`src/rtl/unary_root_stream.sv`:
```
// Unary R-th root (R = 2 or 3): one N-bit unary frame in, one N-bit unary frame out with exactly T ones.
// Latency: output bits are emitted as soon as the lo/hi root trackers bound them; the frame ends on the Nth output handshake.
// Backpressure: y/out_valid hold while out_ready is low; the input side keeps accepting until N bits are taken.
module unary_root_stream #(
  parameter int STREAM_LEN  = 32,
  parameter int ROOT_ORDER  = 2,
  parameter int COUNT_WIDTH = $clog2(STREAM_LEN + 1),
  parameter int PROD_WIDTH  = ROOT_ORDER * COUNT_WIDTH + 1
) (
  input  logic                   clk,
  input  logic                   reset,
  input  logic                   start,
  input  logic                   in_valid,
  output logic                   in_ready,
  input  logic                   a,
  output logic                   out_valid,
  input  logic                   out_ready,
  output logic                   y,
  output logic                   busy,
  output logic                   done,
  output logic [COUNT_WIDTH-1:0] root_count
);

  // Only square and cube roots are supported; anything else stops elaboration.
  if ((ROOT_ORDER != 2) && (ROOT_ORDER != 3)) begin : g_bad_root_order
    $error("unary_root_stream: ROOT_ORDER must be 2 or 3");
  end
  if (STREAM_LEN < 2) begin : g_bad_stream_len
    $error("unary_root_stream: STREAM_LEN must be >= 2");
  end

  typedef enum logic [1:0] {
    S_IDLE = 2'd0,
    S_RUN  = 2'd1,
    S_DONE = 2'd2
  } state_t;

  // K is compared against t^R in the scaled domain K * N^(R-1).
  localparam logic [PROD_WIDTH-1:0]  SCALE = (ROOT_ORDER == 3) ?
                                             PROD_WIDTH'(STREAM_LEN * STREAM_LEN) :
                                             PROD_WIDTH'(STREAM_LEN);
  localparam logic [COUNT_WIDTH-1:0] N_C   = COUNT_WIDTH'(STREAM_LEN);

  // x^R at full product width; operands never exceed N+1 so nothing overflows.
  function automatic logic [PROD_WIDTH-1:0] pow_r(input logic [PROD_WIDTH-1:0] x);
    logic [PROD_WIDTH-1:0] sq;
    sq = x * x;
    if (ROOT_ORDER == 3) return sq * x;
    else return sq;
  endfunction

  state_t                 r_state;
  logic [COUNT_WIDTH-1:0] r_k_ones;
  logic [COUNT_WIDTH-1:0] r_in_cnt;
  logic [COUNT_WIDTH-1:0] r_y_ones;
  logic [COUNT_WIDTH-1:0] r_y_cnt;
  logic [COUNT_WIDTH-1:0] r_lo_root;
  logic [COUNT_WIDTH-1:0] r_hi_root;
  logic                   r_y;
  logic                   r_out_valid;
  logic                   r_done;
  logic [COUNT_WIDTH-1:0] r_root_count;

  logic [COUNT_WIDTH-1:0] w_k_hi;
  logic                   w_lo_step;
  logic                   w_hi_step;
  logic                   w_slot_free;
  logic [COUNT_WIDTH-1:0] w_y_zeros;
  logic                   w_can_emit;
  logic                   w_emit_one;
  logic                   w_emit_zero;
  logic                   w_last_hs;
  logic                   w_in_fire;

  // Upper bound on the final K: every bit still to come could be a one.
  assign w_k_hi      = r_k_ones + (N_C - r_in_cnt);

  // Trackers move at most one step per cycle toward T, using the registered K bounds.
  assign w_lo_step   = (r_lo_root < N_C) &&
                       (pow_r(PROD_WIDTH'(r_lo_root) + PROD_WIDTH'(1)) <= (PROD_WIDTH'(r_k_ones) * SCALE));
  assign w_hi_step   = (r_hi_root != '0) &&
                       (pow_r(PROD_WIDTH'(r_hi_root)) > (PROD_WIDTH'(w_k_hi) * SCALE));

  // A one is safe while ones < lo_root; a zero is safe while zeros < N - hi_root.
  assign w_slot_free = !r_out_valid || out_ready;
  assign w_y_zeros   = r_y_cnt - r_y_ones;
  assign w_can_emit  = w_slot_free && (r_y_cnt < N_C);
  assign w_emit_one  = w_can_emit && (r_y_ones < r_lo_root);
  assign w_emit_zero = w_can_emit && !w_emit_one && (w_y_zeros < (N_C - r_hi_root));

  // The Nth bit was counted at emission, so its handshake closes the frame.
  assign w_last_hs   = r_out_valid && out_ready && (r_y_cnt == N_C);
  assign w_in_fire   = in_valid && in_ready;

  assign in_ready    = (r_state == S_RUN) && (r_in_cnt < N_C);
  assign busy        = (r_state == S_RUN);
  assign out_valid   = r_out_valid;
  assign y           = r_y;
  assign done        = r_done;
  assign root_count  = r_root_count;

  // Frame FSM with input counting, root trackers and the registered output slot.
  always_ff @(posedge clk or negedge reset) begin
    if (!reset) begin
      r_state      <= S_IDLE;
      r_k_ones     <= '0;
      r_in_cnt     <= '0;
      r_y_ones     <= '0;
      r_y_cnt      <= '0;
      r_lo_root    <= '0;
      r_hi_root    <= '0;
      r_y          <= 1'b0;
      r_out_valid  <= 1'b0;
      r_done       <= 1'b0;
      r_root_count <= '0;
    end else begin
      r_done <= 1'b0;
      case (r_state)
        S_IDLE: begin
          if (start) begin
            r_state   <= S_RUN;
            r_k_ones  <= '0;
            r_in_cnt  <= '0;
            r_y_ones  <= '0;
            r_y_cnt   <= '0;
            r_lo_root <= '0;
            r_hi_root <= N_C;
          end
        end

        S_RUN: begin
          if (w_in_fire) begin
            r_k_ones <= r_k_ones + COUNT_WIDTH'(a);
            r_in_cnt <= r_in_cnt + COUNT_WIDTH'(1);
          end
          if (w_lo_step) r_lo_root <= r_lo_root + COUNT_WIDTH'(1);
          if (w_hi_step) r_hi_root <= r_hi_root - COUNT_WIDTH'(1);

          if (w_last_hs) begin
            r_state      <= S_DONE;
            r_out_valid  <= 1'b0;
            r_y          <= 1'b0;
            r_root_count <= r_y_ones;
            r_done       <= 1'b1;
          end else if (w_emit_one) begin
            r_y         <= 1'b1;
            r_out_valid <= 1'b1;
            r_y_ones    <= r_y_ones + COUNT_WIDTH'(1);
            r_y_cnt     <= r_y_cnt + COUNT_WIDTH'(1);
          end else if (w_emit_zero) begin
            r_y         <= 1'b0;
            r_out_valid <= 1'b1;
            r_y_cnt     <= r_y_cnt + COUNT_WIDTH'(1);
          end else if (w_slot_free) begin
            r_out_valid <= 1'b0;
          end
        end

        S_DONE: begin
          r_state <= S_IDLE;
        end

        default: begin
          r_state <= S_IDLE;
        end
      endcase
    end
  end

endmodule

```
`config.mk`:
```
export PLATFORM = asap7
export DESIGN_NAME = unary_root_stream
export DESIGN_NICKNAME = d
export VERILOG_FILES = /design/src/rtl/unary_root_stream.sv
export SDC_FILE = /design/constraint.sdc
export NUM_CORES = 1
export LEC_CHECK = 0
export ABC_AREA = 0
export ABC_CLOCK_PERIOD_IN_PS = 655
export BUFFER_PORTS_ARGS = -buffer_cell BUFx4_ASAP7_75t_R
export CORE_MARGIN = 1
export CORE_UTILIZATION = 50
export CORNER = TC
export DETAILED_ROUTE_END_ITERATION = 7
export PLACE_DENSITY = 0.8
export SETUP_SLACK_MARGIN = 30.0
export SYNTH_ARGS = -nofsm -noshare
export SYNTH_HDL_FRONTEND = slang
export SYNTH_SLANG_ARGS = --single-unit
```
`constraint.sdc`:
```
# times in ps, capacitances in fF
create_clock -name clk -period 655 [get_ports clk]
set_clock_uncertainty 20 [all_clocks]
set_input_delay 131 -clock clk [delete_from_list [all_inputs] [get_ports clk]]
set_output_delay 131 -clock clk [all_outputs]
set_load 10 [all_outputs]
```
# Word-level counts from Yosys, hierarchy flattened
# Cells that the tools add are included.
[totals]
mem_count = 0
output_inout_bits = 11
mem_bits_ro = 0
inputBits = 6
latch_bits = 0
regBits = 47
ramBits = 0
[classes]
muxes = 29
n_reduce_logical = 27
eq_ne = 10
multipliers = 2
n_lt_le_gt_ge = 7
shifts = 0
addsub = 11
n_div = 0
bitwise = 0
[op_table]
columns = ["op", "n"]
rows = [
  ["$pmux W6 S2", 6],
  ["$mux W6", 11],
  ["$add A6 B1 Y6 const B", 4],
  ["$lt A6 B6 Y1 const B", 3],
  ["$le A13 B11 Y1", 1],
  ["$mul A7 B7 Y13", 1],
  ["$gt A12 B11 Y1", 1],
  ["$lt A6 B6 Y1", 2],
  ["$mul A6 B6 Y12", 1],
  ["$sub A6 B6 Y6 const A", 2],
  ["$logic_and A1 B1 Y1", 10],
  ["$ne A2 B1 Y1 const B", 5],
  ["$mux W1", 9],
  ["$reduce_and A3 Y1", 3],
  ["$reduce_and A2 Y1", 4],
  ["$reduce_and A4 Y1", 2],
  ["$add A6 B1 Y7 const B", 1],
  ["$add A6 B1 Y6", 1],
  ["$add A6 B6 Y6", 1],
  ["$eq A6 B6 Y1 const B", 1],
  ["$reduce_bool A6 Y1", 1],
  ["$sub A6 B1 Y6 const B", 1],
  ["$sub A6 B6 Y6", 1],
  ["$mux W2", 2],
  ["other kinds (10)", 12],
]

# Depth between registers and ports, before layout
# Gate-level depths: netlist of the first run.
[depth]
word_depth = 11
ltp_mapped = 21
depth_no_buf = 19

# Least setup slack after synthesis of the first run
# OpenSTA, ideal clock, no wires.
[synth_path]
path_type = "flip-flop to flip-flop"
from = "reg r_lo_root[1]"
to = "reg r_lo_root[2]"
setup_ps = 26.8
synth_period_minus_slack_ps = 679.9
path_slack_ps = -24.9
path_stages_with_launch = 19
path_buffers = 2
t_arrival_ps = 633.1
cell_sequence = "DFFASRHQNx1 BUFx2 BUFx2 AND2x2 OR3x1 OA21x2 OAI21x1 AO32x1 INVx1 FAx1 INVx1 OA33x2 OR5x1 OA21x2 AO21x1 AO221x1 AO211x2 AO21x1 OAI21x1"
[synth_via]
elab_chain_cells = 6
elab_cells_between_ends = 10
cone_classes = "add/sub (2); mul (1); order compare (2); eq/ne (1); mux (2); reduce/logical (2)"
[synth_rtl]
columns = ["item", "line", "text"]
rows = [
  ["from (decl)", "57", "logic [COUNT_WIDTH-1:0] r_lo_root;"],
  ["from (signal assigned)", "136", "if (w_lo_step) r_lo_root <= r_lo_root + COUNT_WIDTH'(1);"],
  ["$add A6 B1 Y7", "80", "(pow_r(PROD_WIDTH'(r_lo_root) + PROD_WIDTH'(1)) <= (PROD_WIDTH'(r_k_ones) * SCALE));"],
  ["$mul A7 B7 Y13", "47", "sq = x * x;"],
  ["$le A13 B11 Y1", "80", ""],
  ["$logic_and A1 B1 Y1", "79", "assign w_lo_step = (r_lo_root < N_C) &&"],
  ["$ne A2 B1 Y1 (no source line)", "-", ""],
  ["$reduce_and A3 Y1 (no source line)", "-", ""],
]
# Parallel ways exist; a longest one is shown, timed or not. The select of a mux whose other input is x is not followed.
# A chain may end at the register's enable or synchronous reset.

# Worst setup path after layout of the first run
[layout_path]
from = "reg r_lo_root[0]"
to = "reg r_lo_root[0]"
# Same word-level chain as after synthesis.

==> summary.txt, run 1 <==
Outcome
  – Outcome: complete, no violations

Logic synthesis
  – Mapped Area: around 70 µm²
  – Number of distinct library cells after synthesis: 42
  – Post-synth top area share: 25.9%
  – Post-Syn Area per Cell: ~0.13 µm²
  – FF+latch count, synth: 47
  – Ranking of synthesized cells by area: DFFASRHQNx1 26%, OA21x2 6.5%, XNOR2x2 5.6%, NAND2x1 5.2%, AO21x1 4.5%
  – Mapped Cells: approximately 550
  – Synth warn: 1
  – Cell accounting for the most synthesized area: DFFASRHQNx1
  – Sequential-to-total area share from yosys stat: 25.9%

Worst setup path
  – Startpoint Class: flip-flop
  – Reg-to-reg endpoint: r_lo_root[0]
  – Crit end category: flip-flop
  – Crit Path Class: flip-flop to flip-flop
  – Reg2reg setup slack: approximately 25 ps
  – Worst Reg2Reg Path Length in Cells: 18
  – Critical Path RT: 691 ps
  – Worst Path Arrival: 665 ps
  – CP max FO: 5
  – Reg-to-reg startpoint: r_lo_root[0]

GRT
  – Vias in the first global route: 4946
  – GRT Util Overall: roughly 9%
  – Largest net degree at the start of global routing: between 40 and 50
  – Grt ovf: 0
  – First-pass GRT wire length: ~2.3 mm

STA
  – RSZ-0062 raised after global routing: true
  – Slew Limit Fails: 0
  – Endpoints failing hold: 0
  – Max-slew headroom: 54.7%
  – Setup ws final: approximately 25 ps
  – Fmax achieved: between 1.5 and 2 GHz
  – WHS: a little over 50 ps
  – Period utilization: 96.2%
  – Min cycle time layout: 630 ps
  – Post-route setup TNS: 0 ps
  – Actual slew at the worst max-slew pin: about 150 ps
  – Final setup fails: 0

Placed design
  – Pre-CTS setup slack: -25.6 ps
  – Port bufs: 16
  – Post-DP HPWL: 1.06 mm
  – Dpl cell area: around 75 µm²
  – GPL Wtd Cong: 0.598

Clock network
  – Clock sinks: 47
  – Root Driver: BUFx4
  – Clock buffer depth: 2
  – CTS H-tree lvls: 2
  – Inserted Clock Buffers: 5
  – Post-CTS Hold Buffers: 0
  – CTS tree: done
  – Worst skew pair latency: just under 60 ps
  – Clock transition at the registers of the reported paths: approximately 29 ps

Floorplanning
  – Die span in y: roughly 14 µm
  – Core area: between 100 and 150 µm²
  – Die W: 13.7 µm
  – Row Count: 43
  – Initial core utilization: 50.8%
  – # IOs: 17
  – Die Area: between 150 and 200 µm²

Hold path
  – Hold Path End: r_y_cnt[5]
  – Hold wc startpoint: r_y_cnt[5]
  – Type of the worst min-delay path: flip-flop to flip-flop
  – WHS Path Cells: 1

Routing
  – M4 WL: between 100 and 150 µm
  – WL M2: 491 µm
  – DR WL/cell: 1.90 µm
  – Final wirelength: between 1 and 1.5 mm
  – DRC violations left: 0
  – DRT iter0 DRCs: around 170
  – M3 wire length: approximately 750 µm
  – Via count: ~5.4k
  – Final antenna-violating net count: 0
  – Router iterations before antenna repair: 4
  – Vias/cell: between 7 and 8

Finish
  – Layout net count: 660
  – Filler cells: 675
  – Area grow syn2layout: 14.0%
  – Most frequent cells in the layout: 53 x INVx1, 50 x BUFx3, 47 x DFFASRHQNx1, 47 x TIEHIx1, 44 x OA21x2
  – Seq. cell area: 17.8 µm²
  – Antenna cells: 0
  – Share of cells above drive strength 1: 37.9%
  – Commonest non-fill, non-tap cell in the layout: INVx1
  – Multi-input logic area: approximately 46 µm²
  – Fin area: approximately 78 µm²

Job
  – MaxCap Viol Count: 0
synthesized netlist by cell type:
library cell   n
AND2x2        29
AND3x1        28
AND4x1        11
AND5x1         3
AO211x2        2
AO21x1        35
AO221x1        5
AO22x1         6
AO31x2         2
AO32x1         6
AOI211x1       3
AOI21x1        4
AOI221x1       1
AOI22x1        1
BUFx12f        1
BUFx2         26
BUFx3          3
BUFx6f         1
DFFASRHQNx1   47
FAx1          14
INVx1         55
MAJx2          8
NAND2x1       41
NAND2x2        1
NAND3x1        4
NOR2x1        28
NOR3x1         1
OA211x2       14
OA21x2        44
OA222x2        2
OA22x2         4
OA31x2         3
OA33x2         1
OAI21x1       23
OAI22x1        3
OR2x2         19
OR3x1         22
OR4x1         11
OR5x1          3
TIEHIx1        1
XNOR2x2       24
XOR2x2         7
worst max-delay path, cell delays in order (launching register included):
cell and delay [ps]:
DFFASRHQNx1 68, BUFx6f 25, XNOR2x2 43, NOR2x1 19
OA21x2 28, FAx1 48, BUFx3 25, XNOR2x2 36
OR4x1 36, OA211x2 35, XNOR2x2 31, XNOR2x2 38
MAJx2 31, OAI21x1 10, AND4x1 35, AO211x2 34
BUFx3 24, AND3x1 27, AOI21x1 10
final cells by class:
type,count,area share [%]
well taps,86,3.20
flip-flops and latches,47,22.7
clock inverters,2,0.260
clock buffers,6,0.744
inverters,55,3.11
tie cells,47,2.62
multi-input cells,413,58.8
repair buffers,71,8.50
per-stage QoR:
stage          std cells  util (%)
2_1_floorplan        593         -
3_3_place_gp         692      55.4
3_5_place_dp         692      55.4
4_1_cts              715      56.9
5_1_grt              727      57.9
6_report             727      57.9
routing by layer:
layer | up-vias | share of wire [%] | track usage (%)
M4 | 17 | 9.0 | 1.52
M5 | 0 | 0.94 | 1.13
M1 | 2020 | - | -
M3 | 357 | 54 | 19.8
M7 | - | 0 | 0
M6 | 0 | 0 | 0
M2 | 2986 | 36 | 20.6
kinds of logic after synthesis:
family | count (synthesis) | share of synthesized area, %
simple gates | 201 | 26.9
flops | 47 | 25.9
compound gates | 159 | 27.0
xor+xnor | 31 | 7.23
fa+ha+maj | 22 | 5.68
other cells | 1 | 0.0636
buf+inv | 86 | 7.23
state kept, by name (all words and copies together) (netlist names), 2 cells and up:
| signal | cells |
|---|---|
| r_in_cnt | 6 |
| r_y_cnt | 6 |
| r_lo_root | 6 |
| r_hi_root | 6 |
| root_count | 6 |
| r_k_ones | 6 |
| r_state | 2 |
| r_y_ones | 6 |
timing repair:
item | 4_1_cts | 5_1_grt
gates resized for setup | 0 | 7
pin swaps | 7 | 18
gates cloned | 2 | 0
setup endpoints to repair | 9 | 8
setup buffers | 13 | 12
worst max-delay path by stage:
stage,to,slack (ps),cells past startpoint,from
4_1_cts,r_lo_root[5],26,19,r_lo_root[1]
3_5_place_dp,r_lo_root[1],-26,17,r_lo_root[0]
5_1_grt,r_lo_root[0],11,18,r_lo_root[1]
6_report,r_lo_root[0],25,18,r_lo_root[0]
3_3_place_gp,r_lo_root[1],0.3,17,r_lo_root[0]
2_1_floorplan,r_lo_root[2],9,18,r_lo_root[1]
Power of run 1 is not shown: default switching activity piles up to over one toggle a cycle in this logic, so the estimate is an artifact.
==> inputs of run 2 (changes only) <==
--- a/config.mk
+++ b/config.mk
@@ -9,10 +9,10 @@
 export ABC_CLOCK_PERIOD_IN_PS = 655
 export BUFFER_PORTS_ARGS = -buffer_cell BUFx4_ASAP7_75t_R
 export CORE_MARGIN = 1
-export CORE_UTILIZATION = 50
+export CORE_UTILIZATION = 55
 export CORNER = TC
 export DETAILED_ROUTE_END_ITERATION = 7
-export PLACE_DENSITY = 0.8
+export PLACE_DENSITY = 0.86
 export SETUP_SLACK_MARGIN = 30.0
 export SYNTH_ARGS = -nofsm -noshare
 export SYNTH_HDL_FRONTEND = slang
==> summary.txt, run 2 (synthesis results as in run 1) <==
GRT
  – M4 GRT Util: 1.88% (+0.36 points)
  – Largest net degree at the start of global routing: 48 (unchanged)
  – M3 Resource Use GR: 21.6% (+1.8 points)
  – GR peak layer: M3
  – First-pass GRT wire length: 2.29 mm (about the same)
  – GRT Util Overall: 9.71% (+0.75 points)
  – M2 Track Usage GR: 21.4% (+0.73 points)
  – Grt ovf: 0 (unchanged)
  – Vias in the first global route: 4973 (+0.55%)

Floorplanning
  – Die span in y: 13.2 µm (-4.0%)
  – Die Area: 174 µm² (-7.8%)
  – Die W: 13.2 µm (-4.0%)
  – Row Count: 41 (-4.7%)
  – Core area: 123 µm² (-9.1%)
  – Initial core utilization: 55.8% (+5.1 points)
  – # IOs: 17 (unchanged)

Finish
  – Layout net count: 653 (-1.1%)
  – Seq. cell area: 17.8 µm² (unchanged)
  – Antenna cells: 0 (unchanged)
  – Commonest non-fill, non-tap cell in the layout: INVx1
  – Filler cells: 591 (-12%)
  – Most frequent cells in the layout: 54 x INVx1, 47 x DFFASRHQNx1, 47 x TIEHIx1
  – Area grow syn2layout: 13.6%
  – Final Core Density: 63.4% (+5.5 points)
  – Share of cells above drive strength 1: 37.2% (-0.69 points)
  – Multi-input logic area: 46.2 µm² (+0.25%)

Worst setup path
  – CP most frequent cell: XNOR2x2
  – Worst-path cell chain: BUFx6f > BUFx6f > AND2x4 > AO21x1 > AO22x2 > FAx1 > BUFx3 > XNOR2x2 > OR4x1 > OA211x2 > XNOR2x2 > XNOR2x2 > MAJx2 > OAI21x1 > AND4x1 > AO211x2 > NAND2x2 > OAI22x1
  – CP max FO: 7 (+2)
  – Worst Reg2Reg Path Length in Cells: 18 (unchanged)
  – Worst Path Arrival: 652 ps (-13 ps)
  – Startpoint Class: flip-flop
  – Crit end category: flip-flop
  – Slowest Stage Delay on Critical Path: 70 ps (+2 ps)
  – Worst Setup SP: r_lo_root[0]
  – Critical Path RT: 677 ps (-14 ps)
  – Reg2reg setup slack: 24 ps (about the same)
  – Crit Path Class: flip-flop to flip-flop
  – Reg-to-reg startpoint: r_lo_root[0]
  – Reg-to-reg endpoint: r_lo_root[5]
  – Slowest cell on the critical path: DFFASRHQNx1

Clock network
  – Inserted Clock Buffers: 5 (unchanged)
  – CTS H-tree lvls: 2 (unchanged)
  – Clock transition at the registers of the reported paths: 31 ps (+2 ps)
  – Root Driver: BUFx4
  – Worst skew pair latency: 60 ps (about the same)
  – Clock sinks: 47 (unchanged)
  – CTS tree: done
  – Clock buffer depth: 2 (unchanged)

Placed design
  – GPL Wtd Cong: 0.577 (-3.5%)
  – Post-DP HPWL: 1.05 mm (-0.62%)
  – Port bufs: 16 (unchanged)

Routing
  – DR WL/cell: 1.94 µm (+2.2%)
  – DRT iter0 DRCs: 143 (-16%)
  – DRC violations left: 0 (unchanged)
  – Vias/cell: 7.59 (+2.5%)
  – Final antenna-violating net count: 0 (unchanged)
  – Via count: 5432 (+0.97%)
  – Router iterations before antenna repair: 4 (unchanged)
  – Final wirelength: 1.39 mm (+0.65%)

STA
  – Actual slew at the worst max-slew pin: 132 ps (-12.6 ps)
  – Slew Limit Fails: 0 (unchanged)
  – Endpoints failing hold: 0 (unchanged)
  – Max-slew headroom: 58.6% (+3.9 points)
  – Min cycle time layout: 631 ps (+0.702 ps)
  – Period utilization: 96.3% (+0.11 points)
  – Final setup fails: 0 (unchanged)
  – RSZ-0062 raised after global routing: true
  – Fmax achieved: 1.59 GHz (-0.11%)

Job
  – MaxCap Viol Count: 0 (unchanged)

Hold path
  – WHS Path Cells: 2 (+1)
  – Hold Path End: root_count[4]
  – Type of the worst min-delay path: flip-flop to flip-flop
  – Hold wc startpoint: root_count[4]

Outcome
  – Outcome: complete, no violations
-- run 2: cell count changes in the layout (fill, tap and decap cells not counted), sizes merged --
| cell | previous run | this run |
|---|---|---|
| BUF | 77 | 69 |
| CKINVDC | 0 | 1 |
-- run 2: repair_timing --
| action | CTS | global route |
|---|---|---|
| cloned | 1 | 0 |
| hold buffers | 0 | 0 |
| pin swaps | 5 | 15 |
| setup buffers | 13 | 9 |
| endpoints found under the setup margin | 10 | 13 |
| resized for setup | 0 | 3 |
-- run 2: layout make-up --
type / count / area share, %
Multi-Input combinational cell: 413 / 59.2
Sequential cell: 47 / 22.8
Timing Repair Buffer: 64 / 7.82
Inverter: 55 / 3.10
Tap cell: 82 / 3.06
Tie cell: 47 / 2.63
Clock inverter: 3 / 0.710
Clock buffer: 5 / 0.654
-- run 2: critical path: cells and delay by family (launching register included) --
family,cells,cell delay (ps)
buf+inv,3,74
compound gates,6,151
fa+ha+maj,2,82
simple gates,4,113
flops,1,70
xor+xnor,3,98
-- run 2: through the flow --
step	hold WS, ps	setup TNS [ps]	area [µm²]	std cells	setup slack (ps)
after floorplan	46.5	0	71.6	593	9.05
after global placement	41.1	-33.6	74.7	685	-6.35
after detailed placement	45.3	-173	74.7	685	-31.6
after CTS	51.3	0	77.1	707	30.8
after global routing	54.3	0	78.1	716	9.00
final	51.0	0	78.1	716	24.5
-- run 2: worst max path at each step --
stage                         endpoint  cells past startpoint  slack (ps)
after floorplan           r_lo_root[2]                     18           9
after global placement    r_lo_root[0]                     17          -6
after detailed placement  r_lo_root[0]                     17         -32
after CTS                 r_hi_root[3]                     14          31
after global routing      r_lo_root[5]                     18           9
final                     r_lo_root[5]                     18          24
-- run 2: layer usage --
layer | part of all wire [%] | wire length, µm
M2 | 33 | 457
M3 | 54 | 749
M4 | 11 | 154
M6 | 0 | 0
M5 | 2.2 | 30
M7 | 0 | 0
Power of run 2 is left out for the same reason.
